==> config.mk <==
export PLATFORM = ihp-sg13g2
export DESIGN_NAME = ps2_rx_fifo
export DESIGN_NICKNAME = d
export VERILOG_FILES = /design/src/rtl/ps2_rx_fifo.sv
export SDC_FILE = /design/constraint.sdc
export NUM_CORES = 1
export LEC_CHECK = 0
export BUFFER_PORTS_ARGS = -buffer_cell sg13g2_buf_2
export CORE_MARGIN = 20
export CORE_UTILIZATION = 50
export DETAILED_ROUTE_END_ITERATION = 7
export MAX_ROUTING_LAYER = Metal4
export PLACE_DENSITY = 0.69
export SYNTH_ARGS = -nofsm -noshare
export SYNTH_HDL_FRONTEND = slang
export SYNTH_SLANG_ARGS = --single-unit
export TNS_END_PERCENT = 10
==> constraint.sdc <==
create_clock -name CLOCK_50 -period 4.09 [get_ports CLOCK_50]
set_clock_uncertainty 0.05 [all_clocks]
set_input_delay 0.818 -clock CLOCK_50 [delete_from_list [all_inputs] [get_ports CLOCK_50]]
set_output_delay 0.818 -clock CLOCK_50 [all_outputs]
set_load 0.02 [all_outputs]
==> src/rtl/ps2_rx_fifo.sv <==
// ps2_rx_fifo: filtered, frame-checked PS/2 keyboard receiver with a
// show-ahead scan-code FIFO and a ready/valid read port.
//
// Ports:
//   CLOCK_50            system clock, all state on posedge
//   res                 asynchronous active-low reset
//   PS2_CLK, PS2_DAT    raw asynchronous PS/2 lines from the connector
//   rd_data/rd_brk/rd_ext  head entry (valid while rd_valid)
//   rd_valid, rd_ready  FIFO non-empty / consumer pop
//   count               current FIFO occupancy
//   err_parity          one-cycle pulse on odd-parity failure
//   err_frame           one-cycle pulse on bad stop bit or frame timeout
//   ovf, clr_ovf        sticky overflow flag and its synchronous clear
//
// Optional feature macro: PS2_MAKE_BREAK_EN folds E0/F0 prefix bytes into
// ext/brk flags on the following code (10-bit FIFO entries).
module ps2_rx_fifo #(
  parameter int FIFO_DEPTH     = 16,
  parameter int FILTER_LEN     = 8,
  parameter int TIMEOUT_CYCLES = 50000
) (
  input  logic                              CLOCK_50,
  input  logic                              res,
  input  logic                              PS2_CLK,
  input  logic                              PS2_DAT,
  output logic [7:0]                        rd_data,
  output logic                              rd_brk,
  output logic                              rd_ext,
  output logic                              rd_valid,
  input  logic                              rd_ready,
  output logic [$clog2(FIFO_DEPTH+1)-1:0]   count,
  output logic                              err_parity,
  output logic                              err_frame,
  output logic                              ovf,
  input  logic                              clr_ovf
);

  localparam int AW  = $clog2(FIFO_DEPTH);
  localparam int CW  = $clog2(FIFO_DEPTH + 1);
  localparam int FCW = $clog2(FILTER_LEN + 1);
  localparam int TW  = $clog2(TIMEOUT_CYCLES + 1);
`ifdef PS2_MAKE_BREAK_EN
  localparam int EW  = 10;
`else
  localparam int EW  = 8;
`endif

  typedef enum logic [1:0] {S_IDLE, S_DATA, S_PARITY, S_STOP} state_t;

  // Synchronisers and glitch filters (idle-high lines, preset to 1)
  logic [1:0]     clk_sync, dat_sync;
  logic           clk_flt, dat_flt, clk_flt_q;
  logic [FCW-1:0] clk_fcnt, dat_fcnt;
  logic           strobe;

  always_ff @(posedge CLOCK_50 or negedge res) begin
    if (!res) begin
      clk_sync  <= '1;
      dat_sync  <= '1;
      clk_flt   <= 1'b1;
      dat_flt   <= 1'b1;
      clk_flt_q <= 1'b1;
      clk_fcnt  <= '0;
      dat_fcnt  <= '0;
    end else begin
      clk_sync  <= {clk_sync[0], PS2_CLK};
      dat_sync  <= {dat_sync[0], PS2_DAT};
      clk_flt_q <= clk_flt;
      // Filtered value follows only after FILTER_LEN consecutive differing samples
      if (clk_sync[1] == clk_flt) begin
        clk_fcnt <= '0;
      end else if (clk_fcnt == FCW'(FILTER_LEN - 1)) begin
        clk_flt  <= clk_sync[1];
        clk_fcnt <= '0;
      end else begin
        clk_fcnt <= clk_fcnt + FCW'(1);
      end
      if (dat_sync[1] == dat_flt) begin
        dat_fcnt <= '0;
      end else if (dat_fcnt == FCW'(FILTER_LEN - 1)) begin
        dat_flt  <= dat_sync[1];
        dat_fcnt <= '0;
      end else begin
        dat_fcnt <= dat_fcnt + FCW'(1);
      end
    end
  end

  assign strobe = clk_flt_q & ~clk_flt;

  // Frame receiver
  state_t        state;
  logic [2:0]    bit_idx;
  logic [7:0]    shift;
  logic          par_bit;
  logic [TW-1:0] tcnt;
  logic          push_req;
  logic [EW-1:0] push_data;
  logic          par_ok;
`ifdef PS2_MAKE_BREAK_EN
  logic          brk_pend, ext_pend;
`endif

  assign par_ok = ^{shift, par_bit};

  always_ff @(posedge CLOCK_50 or negedge res) begin
    if (!res) begin
      state      <= S_IDLE;
      bit_idx    <= '0;
      shift      <= '0;
      par_bit    <= 1'b0;
      tcnt       <= '0;
      err_parity <= 1'b0;
      err_frame  <= 1'b0;
      push_req   <= 1'b0;
      push_data  <= '0;
`ifdef PS2_MAKE_BREAK_EN
      brk_pend   <= 1'b0;
      ext_pend   <= 1'b0;
`endif
    end else begin
      err_parity <= 1'b0;
      err_frame  <= 1'b0;
      push_req   <= 1'b0;
      if (strobe) begin
        tcnt <= '0;
        case (state)
          S_IDLE: begin
            if (!dat_flt) begin
              state   <= S_DATA;
              bit_idx <= '0;
            end
          end
          S_DATA: begin
            shift   <= {dat_flt, shift[7:1]};
            bit_idx <= bit_idx + 3'd1;
            if (bit_idx == 3'd7) state <= S_PARITY;
          end
          S_PARITY: begin
            par_bit <= dat_flt;
            state   <= S_STOP;
          end
          S_STOP: begin
            state      <= S_IDLE;
            err_frame  <= ~dat_flt;
            err_parity <= ~par_ok;
            if (dat_flt && par_ok) begin
`ifdef PS2_MAKE_BREAK_EN
              if (shift == 8'hE0) begin
                ext_pend <= 1'b1;
              end else if (shift == 8'hF0) begin
                brk_pend <= 1'b1;
              end else begin
                push_req  <= 1'b1;
                push_data <= {ext_pend, brk_pend, shift};
                ext_pend  <= 1'b0;
                brk_pend  <= 1'b0;
              end
`else
              push_req  <= 1'b1;
              push_data <= shift;
`endif
            end else begin
`ifdef PS2_MAKE_BREAK_EN
              ext_pend <= 1'b0;
              brk_pend <= 1'b0;
`endif
            end
          end
          default: state <= S_IDLE;
        endcase
      end else if (state != S_IDLE) begin
        if (tcnt == TW'(TIMEOUT_CYCLES - 1)) begin
          state     <= S_IDLE;
          tcnt      <= '0;
          err_frame <= 1'b1;
`ifdef PS2_MAKE_BREAK_EN
          ext_pend  <= 1'b0;
          brk_pend  <= 1'b0;
`endif
        end else begin
          tcnt <= tcnt + TW'(1);
        end
      end
    end
  end

  // Show-ahead FIFO
  logic [EW-1:0] mem [FIFO_DEPTH];
  logic [AW-1:0] wr_ptr, rd_ptr;
  logic [EW-1:0] head;
  logic          full, pop, do_push, drop;

  assign rd_valid = (count != '0);
  assign full     = (count == CW'(FIFO_DEPTH));
  assign pop      = rd_valid & rd_ready;
  // A pop in the same cycle frees the slot, so a push into a full FIFO is kept
  assign do_push  = push_req & (~full | pop);
  assign drop     = push_req & full & ~pop;

  always_ff @(posedge CLOCK_50) begin
    if (do_push) mem[wr_ptr] <= push_data;
  end

  always_ff @(posedge CLOCK_50 or negedge res) begin
    if (!res) begin
      wr_ptr <= '0;
      rd_ptr <= '0;
      count  <= '0;
      ovf    <= 1'b0;
    end else begin
      if (do_push) wr_ptr <= wr_ptr + AW'(1);
      if (pop)     rd_ptr <= rd_ptr + AW'(1);
      case ({do_push, pop})
        2'b10:   count <= count + CW'(1);
        2'b01:   count <= count - CW'(1);
        default: count <= count;
      endcase
      if (drop)         ovf <= 1'b1;
      else if (clr_ovf) ovf <= 1'b0;
    end
  end

  assign head    = mem[rd_ptr];
  assign rd_data = rd_valid ? head[7:0] : '0;
`ifdef PS2_MAKE_BREAK_EN
  assign rd_brk  = rd_valid & head[8];
  assign rd_ext  = rd_valid & head[9];
`else
  assign rd_brk  = 1'b0;
  assign rd_ext  = 1'b0;
`endif

endmodule
==> results of run 1 <==
==> path summary, 6_finish.rpt <==
kind                        startpoint     endpoint  slack, ns  cells past startpoint
min in group asynchronous          res      tcnt[0]       0.62                      1
setup / recovery             rd_ptr[0]   rd_data[5]       1.19                      6
hold reg to reg            clk_sync[0]  clk_sync[1]       0.14                      0
hold / removal             clk_sync[0]  clk_sync[1]       0.14                      0
setup reg to reg              count[1]   mem[15][0]       2.34                      4
max in group asynchronous          res    wr_ptr[3]       2.43                      5
==> worst max-delay path: stages, from the launching register on <==
cell	delay (ns)
dfrbpq_1	0.27
buf_1	0.30
buf_1	0.40
mux4_1	0.32
a22oi_1	0.11
a21oi_1	0.12
buf_2	0.13
==> layout make-up <==
class | instances | area [µm²]
fillers | 1589 | 13390
flip-flops and latches | 198 | 9700
multi-input cells | 420 | 6296
clock buffers | 49 | 1504
tie cells | 130 | 943.5
repair buffers | 69 | 540.7
inverters | 16 | 87.09
clock inverters | 6 | 32.66
==> power by group <==
part           switching (mW)  internal [mW]  total (mW)
Combinational           0.296          0.425       0.722
Clock                   0.581           1.17        1.75
Sequential             0.0734           2.75        2.82
Total                   0.951           4.34        5.29
==> cells by family after synthesis <==
family / share of synthesized area [%]
flops: 57.88
simple gates: 7.991
xor+xnor: 3.032
buf+inv: 4.461
other cells: 0.08662
compound gates: 3.460
mux: 23.08
==> synthesized netlist by cell type <==
| master | instances |
|---|---|
| dfrbpq_1 | 198 |
| mux2_1 | 146 |
| nand2_1 | 34 |
| nor2_1 | 33 |
| mux4_1 | 32 |
| buf_1 | 30 |
| xnor2_1 | 21 |
| a21oi_1 | 20 |
| a22oi_1 | 20 |
| buf_2 | 20 |
| nand3_1 | 20 |
| inv_1 | 16 |
| xor2_1 | 14 |
| nor3_1 | 12 |
| o21ai_1 | 11 |
| buf_4 | 10 |
| and2_1 | 9 |
| nand4_1 | 9 |
| nor2b_1 | 7 |
| nand2b_1 | 6 |
| and3_1 | 5 |
| a21o_1 | 3 |
| buf_8 | 3 |
| nand3b_1 | 3 |
| a221oi_1 | 2 |
| nor2b_2 | 2 |
| nor4_1 | 2 |
| nor4_2 | 2 |
| or2_1 | 2 |
| or4_1 | 2 |
| a21oi_2 | 1 |
| and2_2 | 1 |
| and4_1 | 1 |
| buf_16 | 1 |
| tiehi | 1 |
| tielo | 1 |
==> through the flow <==
stage                     setup WS (ns)  total power [mW]  hold slack [ns]
after floorplan                   2.155             3.454           0.1336
after global placement            1.620             3.543           0.1355
after detailed placement          1.576             3.564           0.1379
after CTS                         1.177             5.309           0.1456
after global routing              1.080             5.443           0.1487
final                             1.194             5.288           0.1450
==> sequential cells by signal, summed over array words and instances, names as in the netlist, 3 cells and up <==
name / flops
mem: 128
tcnt: 16
push_data: 8
shift: 8
count: 5
clk_fcnt: 4
dat_fcnt: 4
rd_ptr: 4
wr_ptr: 4
bit_idx: 3
==> layer usage <==
metal	vias to the layer above	GRT usage (%)
Metal5	-	-
Metal4	0	0.1068
Metal3	90	10.84
Metal2	2585	18.64
Metal1	2917	-
==> placed cells by master, fill, tap and decap left out, types with 6 or more instances in the layout <==
cell / instances
dfrbpq_1: 198
mux2_1: 146
tiehi: 128
buf_1: 47
nand2_1: 34
nor2_1: 33
buf_8: 33
mux4_1: 32
inv_1: 22
buf_2: 22
xnor2_1: 21
a22oi_1: 20
a21oi_1: 20
nand3_1: 20
buf_16: 16
xor2_1: 14
nor3_1: 12
o21ai_1: 11
and2_1: 9
nand4_1: 9
nor2b_1: 7
nand2b_1: 6
==> out/metrics.cfg, run 1 <==
[pwr]
cellLeakagePower_nw=958.4
ir_worst_vdd_mv=5.596
cellPowerDensity_nw_per_um2=276.8

[timing]
timing.final.max_slew_violations=0
setup-tns-final_ns=0
finalCritPeriodShare_pct=70.82
final-setup-viol-count=0
grt_setup_unrepaired=no
number_of_max_fanout_violations_in_the_final_report=1
timing_worst_slew_pin_value_ns=0.8794
timing.final.hold_violations=0
fmaxAchievable_mhz=345.3
maxSlewHeadroom_pct=64.93
final_period_minus_worst_setup_slack_ns=2.896

[drt]
top_layer=Metal4
detailroute.wirelength.metal4_um=412
route.vias.total=5592
number_of_drc_markers_in_iteration_0=264
route.final.wire_length_um=26080
remaining_drc_errors=0
routed_wire_per_std_cell_um=29.37
route.antenna.remaining_nets=0
drtPass1Iterations=4
wirelength_metal2_um=14720
total_length_of_routed_metal3_wires_um=10950
post_detailed_route_via_to_cell_ratio=6.297

[setup_path]
endpoint_kind=output pin
critical_path_arrival_ns=2.03
critical_path.startpoint_type=flop
critical_path.max_fanout=8
timing.setup.critical_path_class=flop to output pin
worst-endpoint-required_ns=3.22

[place]
postPlaceCellArea_um2=17570
gp_routability_congestion=0.5812
inst_count_dp=833
port-buffer-count=22
final_hpwl_dp_um=18990

[status]
failed_checks=fanout limit
run_status=finished, violations left

[cts]
clkLatencyLatePin_ns=0.38
path_clk_slew_ns=0.03
ctsResizeCount=0
clk_root_buffer_cell=buf_8
post_cts_hold_fix_bufs=0
cts_tree=built
sinks_on_clock_net=198
number_of_buffers_inserted_during_clock_tree_synthesis=49
h-tree-depth=5
ctsLongestPathBuffers=3
setup_buffers_after_cts=0

[global_routing]
grt_max_degree=17
grt_usage_pct=9.941
overflow=0
number_of_global_route_vias_before_repair=6082
grt_antenna_before_repair=0
grt_first_pass_wirelength_um=41480

[logic_synthesis]
post_synth_instance_area_um2=16760
synth.top_cells.by_area=dfrbpq_1, mux2_1, mux4_1, xnor2_1, nand2_1
yosysTopAreaCell=dfrbpq_1
yosysWarnings=1
synth-seq-area-share_pct=57.88
netlist_instances=700
postSynthRegisterBits=198
syn_avg_cell_area_um2=23.94
synth_cell_types=36
synth_top_cell_area_share_pct=57.88

[final_layout]
layout.cells.non_filler=888
relative_area_change_from_synthesis_to_final_layout_pct=14.00
fin_area_um2=19100
fin_util_pct=58.80
num-nets-final=890
num_antenna_cells=0
drive_gt1_share_pct=8.671

[die]
fp.dieW_um=223.1
core-area_um2=32490
die_area_um2=49760
io-pin-count=25
chipHeight_um=223.1
tap-cell-count=0
initial_core_util_pct=51.58
placement_rows=47

[run]
drv.max_cap_violation_count=0

[min_path]
min-delay-path-class=flop to flop

(Power assumes the default switching activity.)
==> run 2: changes to the inputs <==
--- a/config.mk
+++ b/config.mk
@@ -5,12 +5,13 @@
 export SDC_FILE = /design/constraint.sdc
 export NUM_CORES = 1
 export LEC_CHECK = 0
+export ABC_AREA = 1
 export BUFFER_PORTS_ARGS = -buffer_cell sg13g2_buf_2
 export CORE_MARGIN = 20
 export CORE_UTILIZATION = 50
 export DETAILED_ROUTE_END_ITERATION = 7
 export MAX_ROUTING_LAYER = Metal4
-export PLACE_DENSITY = 0.69
+export PLACE_DENSITY = 0.72
 export SYNTH_ARGS = -nofsm -noshare
 export SYNTH_HDL_FRONTEND = slang
 export SYNTH_SLANG_ARGS = --single-unit
==> constraint.sdc (replaced) <==
create_clock -name CLOCK_50 -period 2.5 [get_ports CLOCK_50]
set_clock_uncertainty 0.05 [all_clocks]
set_input_delay 0.5 -clock CLOCK_50 [delete_from_list [all_inputs] [get_ports CLOCK_50]]
set_output_delay 0.5 -clock CLOCK_50 [all_outputs]
set_load 0.02 [all_outputs]
==> out/metrics.cfg, run 2 <==
[status]
run_status=finished, violations left
failed_checks=fanout limit

[final_layout]
drive_gt1_share_pct=8.511  ; -0.16 points
largest_register_ff_count=128  ; unchanged
final-seq-area_um2=9700  ; unchanged
relative_area_change_from_synthesis_to_final_layout_pct=15.74
num-nets-final=1271  ; +43%
layout_commonest_cell=nand2_1
commonest_cells_after_routing_fill_and_taps_aside=nand2_1, dfrbpq_1, o21ai_1
fin_area_um2=19670  ; +2.9%
largest_register=mem
biggest_registers_after_layout=mem (128), tcnt (16)
fin_util_pct=58.96  ; +0.16 points
filler_cell_count=1745  ; +9.8%
multi_input_gate_area_um2=6220  ; -1.2%
num_antenna_cells=0  ; unchanged

[logic_synthesis]
synth.cells.most_frequent=nand2_1, dfrbpq_1, o21ai_1
synth_top_cell_area_share_pct=57.09  ; -0.80 points
yosysWarnings=1  ; unchanged
yosysTopAreaCell=dfrbpq_1
postSynthRegisterBits=198  ; unchanged
synth-seq-area-share_pct=57.09  ; -0.80 points
netlist_instances=1028  ; +47%
syn_avg_cell_area_um2=16.53  ; -31%
synth.top_cells.by_area=dfrbpq_1, nand2_1, o21ai_1, nand3_1, nand2b_1
synth_cell_types=33  ; -8.3%
ys_dominant_reg_cell=dfrbpq_1
yosys.cell_count.top_type=nand2_1
post_synth_instance_area_um2=16990  ; +1.4%

[setup_path]
path_delay_family=buffers and inverters
endpoint_kind=output pin
worst-endpoint-required_ns=1.95  ; -1.27 ns
crit_chain=buf_1 -> nand2_1 -> inv_1 -> buf_2 -> buf_1 -> a21oi_1 -> nand3_1 -> nand3_1 -> a21oi_1 -> buf_2
worst-r2r-setup-slack_ns=0.90  ; -1.44 ns
cpPeakStageDelay_ns=0.21  ; -0.19 ns
timing.setup.critical_path_class=flop to output pin
cp_num_cells=10  ; +4
critical_path.max_fanout=8  ; unchanged
critical_path.startpoint_type=flop
worst_r2r_path_depth=8  ; +4
critical-path-slowest-cell=dfrbpq_1
worst-path-buf-inv=5  ; +2
regToRegEndpoint=mem[12][5]
worst_r2r_startpoint=count[0]
critical_path_arrival_ns=1.81  ; -0.22 ns

[timing]
setup-tns-final_ns=0  ; unchanged
grt_setup_unrepaired=no
timing.final.hold_violations=0  ; unchanged
finalCritPeriodShare_pct=94.53
post-route-worst-setup-slack_ns=0.1367  ; -1.057 ns
timing.final.max_slew_violations=0  ; unchanged
timing_worst_slew_pin_value_ns=0.4987  ; -0.3807 ns
maxSlewHeadroom_pct=80.11  ; +15 points
final_period_minus_worst_setup_slack_ns=2.363
fmaxAchievable_mhz=423.1
number_of_max_fanout_violations_in_the_final_report=1  ; unchanged
final-setup-viol-count=0  ; unchanged

[global_routing]
overflow=0  ; unchanged
number_of_global_route_vias_before_repair=7397  ; +22%
grt_first_pass_wirelength_um=46380  ; +12%
grt_max_degree=17  ; unchanged
grt_usage_pct=10.72  ; +0.78 points
grt_antenna_before_repair=0  ; unchanged

[place]
postPlaceCellArea_um2=18130  ; +3.2%
final_hpwl_dp_um=21890  ; +15%
gp_routability_congestion=0.5801  ; -0.19%
placement.setup.worst_slack_ns=0.5081  ; -1.068 ns
port-buffer-count=22  ; unchanged

[cts]
ctsLongestPathBuffers=3  ; unchanged
clk_root_buffer_cell=buf_8
number_of_buffers_inserted_during_clock_tree_synthesis=49  ; unchanged
clkLatencyLatePin_ns=0.38  ; about the same
h-tree-depth=5  ; unchanged
post_cts_hold_fix_bufs=0  ; unchanged
sinks_on_clock_net=198  ; unchanged
path_clk_slew_ns=0.03  ; about the same
cts_tree=built

[pwr]
cellLeakagePower_nw=959.3  ; about the same
cellPowerDensity_nw_per_um2=449.8  ; +62%
ir_worst_vdd_mv=6.612  ; +18%
totalPowerFinal_mw=8.846  ; +67%

[drt]
wirelength_metal2_um=15870  ; +7.8%
route.vias.total=7316  ; +31%
route.final.wire_length_um=28790  ; +10%
routed_wire_per_std_cell_um=22.69  ; -23%
remaining_drc_errors=0  ; unchanged
post_detailed_route_via_to_cell_ratio=5.765  ; -8.5%
route.antenna.remaining_nets=0  ; unchanged
detailroute.wirelength.metal4_um=583  ; +42%
total_length_of_routed_metal3_wires_um=12330  ; +13%
drtPass1Iterations=4  ; unchanged
number_of_drc_markers_in_iteration_0=305  ; +16%

[min_path]
min-delay-path-class=flop to flop
hold_path_startpoint=clk_sync[0]
hold_path_depth=0  ; unchanged
worst_hold_endpoint=clk_sync[1]

[die]
placement_rows=48  ; +2.1%
chipHeight_um=224.3  ; +0.57%
tap-cell-count=0  ; unchanged
core-area_um2=33360  ; +2.7%
io-pin-count=25  ; unchanged
die_area_um2=50330  ; +1.1%
fp.dieW_um=224.3  ; +0.57%
initial_core_util_pct=50.94  ; -0.64 points

[run]
drv.max_cap_violation_count=0  ; unchanged

-- run 2: cell types whose count changed after synthesis, moves of 11 or more --
cell,before,now
mux2_1,146,3
o21ai_1,11,146
buf_2,20,6
nand2_1,34,211
nand3_1,20,94
a21oi_1,20,53
a22oi_1,20,9
nand2_2,0,20
inv_1,16,64
mux4_1,32,0
nand2b_1,6,63
-- run 2: worst max path at each step --
stage | to | start
6_report | rd_data[7] | rd_ptr[0]
5_1_grt | rd_data[6] | rd_ptr[0]
4_1_cts | rd_data[4] | rd_ptr[0]
3_5_place_dp | rd_data[7] | rd_ptr[0]
3_3_place_gp | rd_data[7] | rd_ptr[0]
2_1_floorplan | rd_data[1] | rd_ptr[0]
-- run 2: power by group --
group	switching (mW)	internal, mW
clock network	0.956	1.91
logic	0.945	0.483
registers	0.0822	4.47
-- run 2: what timing repair did --
action | CTS | global route
setup buffers | 0 | 0
gates resized for setup | 0 | 1
endpoints found under the setup margin | 0 | 5
hold endpoints to repair | 0 | 0
-- run 2: logic make-up after synthesis --
logic type	count (synthesis)	synth area share (%)
muxes	3	0.3203
DFF	198	57.09
buffers and inverters	126	6.225
xor gates and xnor gates	20	1.709
and+or+nand+nor	467	23.04
AOI/OAI and AO/OA	212	11.53
other	2	0.08543
-- run 2: worst reg2reg max path, stage delays in order, from the launching register on --
cell	delay [ns]
dfrbpq_1	0.26
nor3_2	0.09
nand3_1	0.08
nand2_1	0.18
nor3_2	0.24
nand2_2	0.13
buf_1	0.14
buf_1	0.16
o21ai_1	0.12
-- run 2: final cells by class --
class	count	area share (%)
flip-flops and latches	198	49.32
inverters	67	1.901
clock inverters	6	0.1661
clock buffers	49	7.648
tie cells	130	4.797
repair buffers	117	4.539
multi-input cells	702	31.63
-- run 2: stage by stage --
stage                     hold slack (ns)  cells
after detailed placement           0.1368   1214
after floorplan                    0.1336   1156
after global placement             0.1347   1214
after global routing               0.1093   1269
final                              0.1419   1269
after CTS                          0.1444   1269
-- run 2: routing by layer --
metal / global-route usage [%] / share of wire [%]
Metal5: - / 0
Metal4: 0 / 2.0
Metal3: 12.13 / 43
Metal2: 19.62 / 55
==> run 3: changes to the inputs <==
==> constraint.sdc (replaced) <==
create_clock -name CLOCK_50 -period 2.5 [get_ports CLOCK_50]
set_clock_uncertainty 0.05 [all_clocks]
set_input_delay 0.375 -clock CLOCK_50 [delete_from_list [all_inputs] [get_ports CLOCK_50]]
set_output_delay 0.375 -clock CLOCK_50 [all_outputs]
set_load 0.02 [all_outputs]
==> out/metrics.cfg, run 3 (same netlist as run 2, synthesis figures left out) <==
[status]
run_status=finished, violations left
failed_checks=fanout limit

[die]
placement_rows=48  ; unchanged
die_area_um2=50330  ; unchanged
tap-cell-count=0  ; unchanged
fp.dieW_um=224.3  ; unchanged
core-area_um2=33360  ; unchanged
io-pin-count=25  ; unchanged
initial_core_util_pct=50.94  ; unchanged
chipHeight_um=224.3  ; unchanged

[timing]
fmaxAchievable_mhz=439.4  ; +3.8%
final_period_minus_worst_setup_slack_ns=2.276  ; -0.08753 ns
maxSlewHeadroom_pct=86.10  ; +6.0 points
timing.final.max_slew_violations=0  ; unchanged
number_of_max_fanout_violations_in_the_final_report=1  ; unchanged
tightest_hold_margin_ns=0.05891  ; -0.08301 ns
finalCritPeriodShare_pct=91.03  ; -3.5 points
timing.final.hold_violations=0  ; unchanged
final-setup-viol-count=0  ; unchanged
timing_worst_slew_pin_value_ns=0.3485  ; -0.1502 ns
grt_setup_unrepaired=no
setup-tns-final_ns=0  ; unchanged

[cts]
clkLatencyLatePin_ns=0.37  ; about the same
post_cts_hold_fix_bufs=0  ; unchanged
ctsLongestPathBuffers=3  ; unchanged
sinks_on_clock_net=198  ; unchanged
cts_tree=built
h-tree-depth=5  ; unchanged
number_of_buffers_inserted_during_clock_tree_synthesis=49  ; unchanged
path_clk_slew_ns=0.03  ; about the same
ctsResizeCount=0  ; unchanged
clk_root_buffer_cell=buf_8
setup_buffers_after_cts=0  ; unchanged

[setup_path]
worst-r2r-setup-slack_ns=0.77  ; -0.13 ns
worst-endpoint-required_ns=2.08  ; +0.13 ns
worst_r2r_startpoint=count[0]
critical_path.max_fanout=8  ; unchanged
crit_path_start=rd_ptr[1]
cpPeakStageDelay_ns=0.27  ; +0.06 ns
critical_path.startpoint_type=flop
worst_r2r_path_depth=9  ; +1
timing.setup.critical_path_class=flop to output pin
setup.worst_path.end=rd_data[3]
crit_chain=inv_1 -> nor2_1 -> buf_1 -> buf_1 -> a22oi_1 -> nand3_1 -> nand3_1 -> a21oi_1 -> buf_2
regToRegEndpoint=mem[11][6]
critical-path-slowest-cell=nor2_1
endpoint_kind=output pin
critical_path_arrival_ns=1.85  ; +0.04 ns

[pwr]
cellPowerDensity_nw_per_um2=449.9  ; about the same
cellLeakagePower_nw=960.3  ; +0.11%
ir_worst_vdd_mv=7.559  ; +14%
totalPowerFinal_mw=8.854  ; about the same

[final_layout]
layout_commonest_cell=nand2_1
fin_util_pct=59.00  ; about the same
drive_gt1_share_pct=8.497  ; -0.013 points
largest_register_ff_count=128  ; unchanged
commonest_cells_after_routing_fill_and_taps_aside=nand2_1, dfrbpq_1, o21ai_1
num-nets-final=1273  ; +0.16%
biggest_registers_after_layout=mem (128), tcnt (16)
relative_area_change_from_synthesis_to_final_layout_pct=15.82  ; about the same
num_antenna_cells=0  ; unchanged
layout.cells.non_filler=1271  ; +0.16%
largest_register=mem

[global_routing]
grt_max_degree=17  ; unchanged
number_of_global_route_vias_before_repair=7312  ; -1.1%
grt_usage_pct=10.83  ; +0.11 points
grt_first_pass_wirelength_um=46390  ; about the same
overflow=0  ; unchanged
grt_antenna_before_repair=0  ; unchanged

[run]
drv.max_cap_violation_count=0  ; unchanged

[place]
port-buffer-count=22  ; unchanged
gp_routability_congestion=0.5804  ; about the same
inst_count_dp=1216  ; +0.16%
final_hpwl_dp_um=22080  ; +0.85%

[drt]
post_detailed_route_via_to_cell_ratio=5.795  ; +0.51%
route.antenna.remaining_nets=0  ; unchanged
route.final.wire_length_um=29030  ; +0.85%
remaining_drc_errors=0  ; unchanged
route.vias.total=7365  ; +0.67%
drtPass1Iterations=4  ; unchanged
routed_wire_per_std_cell_um=22.84  ; +0.69%
number_of_drc_markers_in_iteration_0=370  ; +21%

[min_path]
hold_path_depth=2  ; +2
min-delay-path-class=input port to flop
hold_path_startpoint=PS2_CLK

==> run 3: cell types whose count changed in the layout (fill, tap and decap cells not counted) <==
| cell | delta |
|---|---|
| buf_1 | +2 |
==> run 3: worst min path at each step <==
| stage | to | slack [ns] |
|---|---|---|
| floorplan | clk_sync[1] | 0.13 |
| global placement | clk_sync[1] | 0.14 |
| detailed placement | clk_sync[1] | 0.14 |
| CTS | clk_sync[0] | 0.04 |
| global route | clk_sync[0] | 0.02 |
| finish | clk_sync[0] | 0.06 |
==> run 3: metal layers <==
layer   global-route usage [%]  up-vias  wire length [µm]
Metal5                       -        -                 0
Metal2                   20.47     3276             15670
Metal4                  0.1216        0              1381
Metal3                   11.66      185             11980
Metal1                       -     3904                 -
==> run 3: where the power goes <==
group	internal, mW	total (mW)	switching [mW]
clock	1.91	2.85	0.945
combinational	0.486	1.45	0.966
sequential	4.47	4.55	0.0776
==> run 3: through the flow <==
| stage | worst slack (ns) | area, µm² |
|---|---|---|
| 6_report | 0.2242 | 19680 |
| 5_1_grt | 0.05359 | 19680 |
| 4_1_cts | 0.1501 | 19680 |
| 3_5_place_dp | 0.5893 | 18140 |
| 3_3_place_gp | 0.6000 | 18140 |
| 2_1_floorplan | 1.115 | 17920 |
==> run 3: worst max-delay path, delay by kind of cell (launching register included) <==
kind / cells / cell delay (ns)
buffers and inverters: 4 / 0.63
DFF: 1 / 0.18
and+or+nand+nor: 3 / 0.44
AOI/OAI and AO/OA: 2 / 0.23
==> run 3: final cells by class <==
cell class	instances	area [µm²]
tie cells	130	943.5
clock buffers	49	1504
repair buffers	119	907.2
clock inverters	6	32.66
multi-input cells	702	6220
inverters	67	373.8
fillers	1755	13680
flip-flops and latches	198	9700
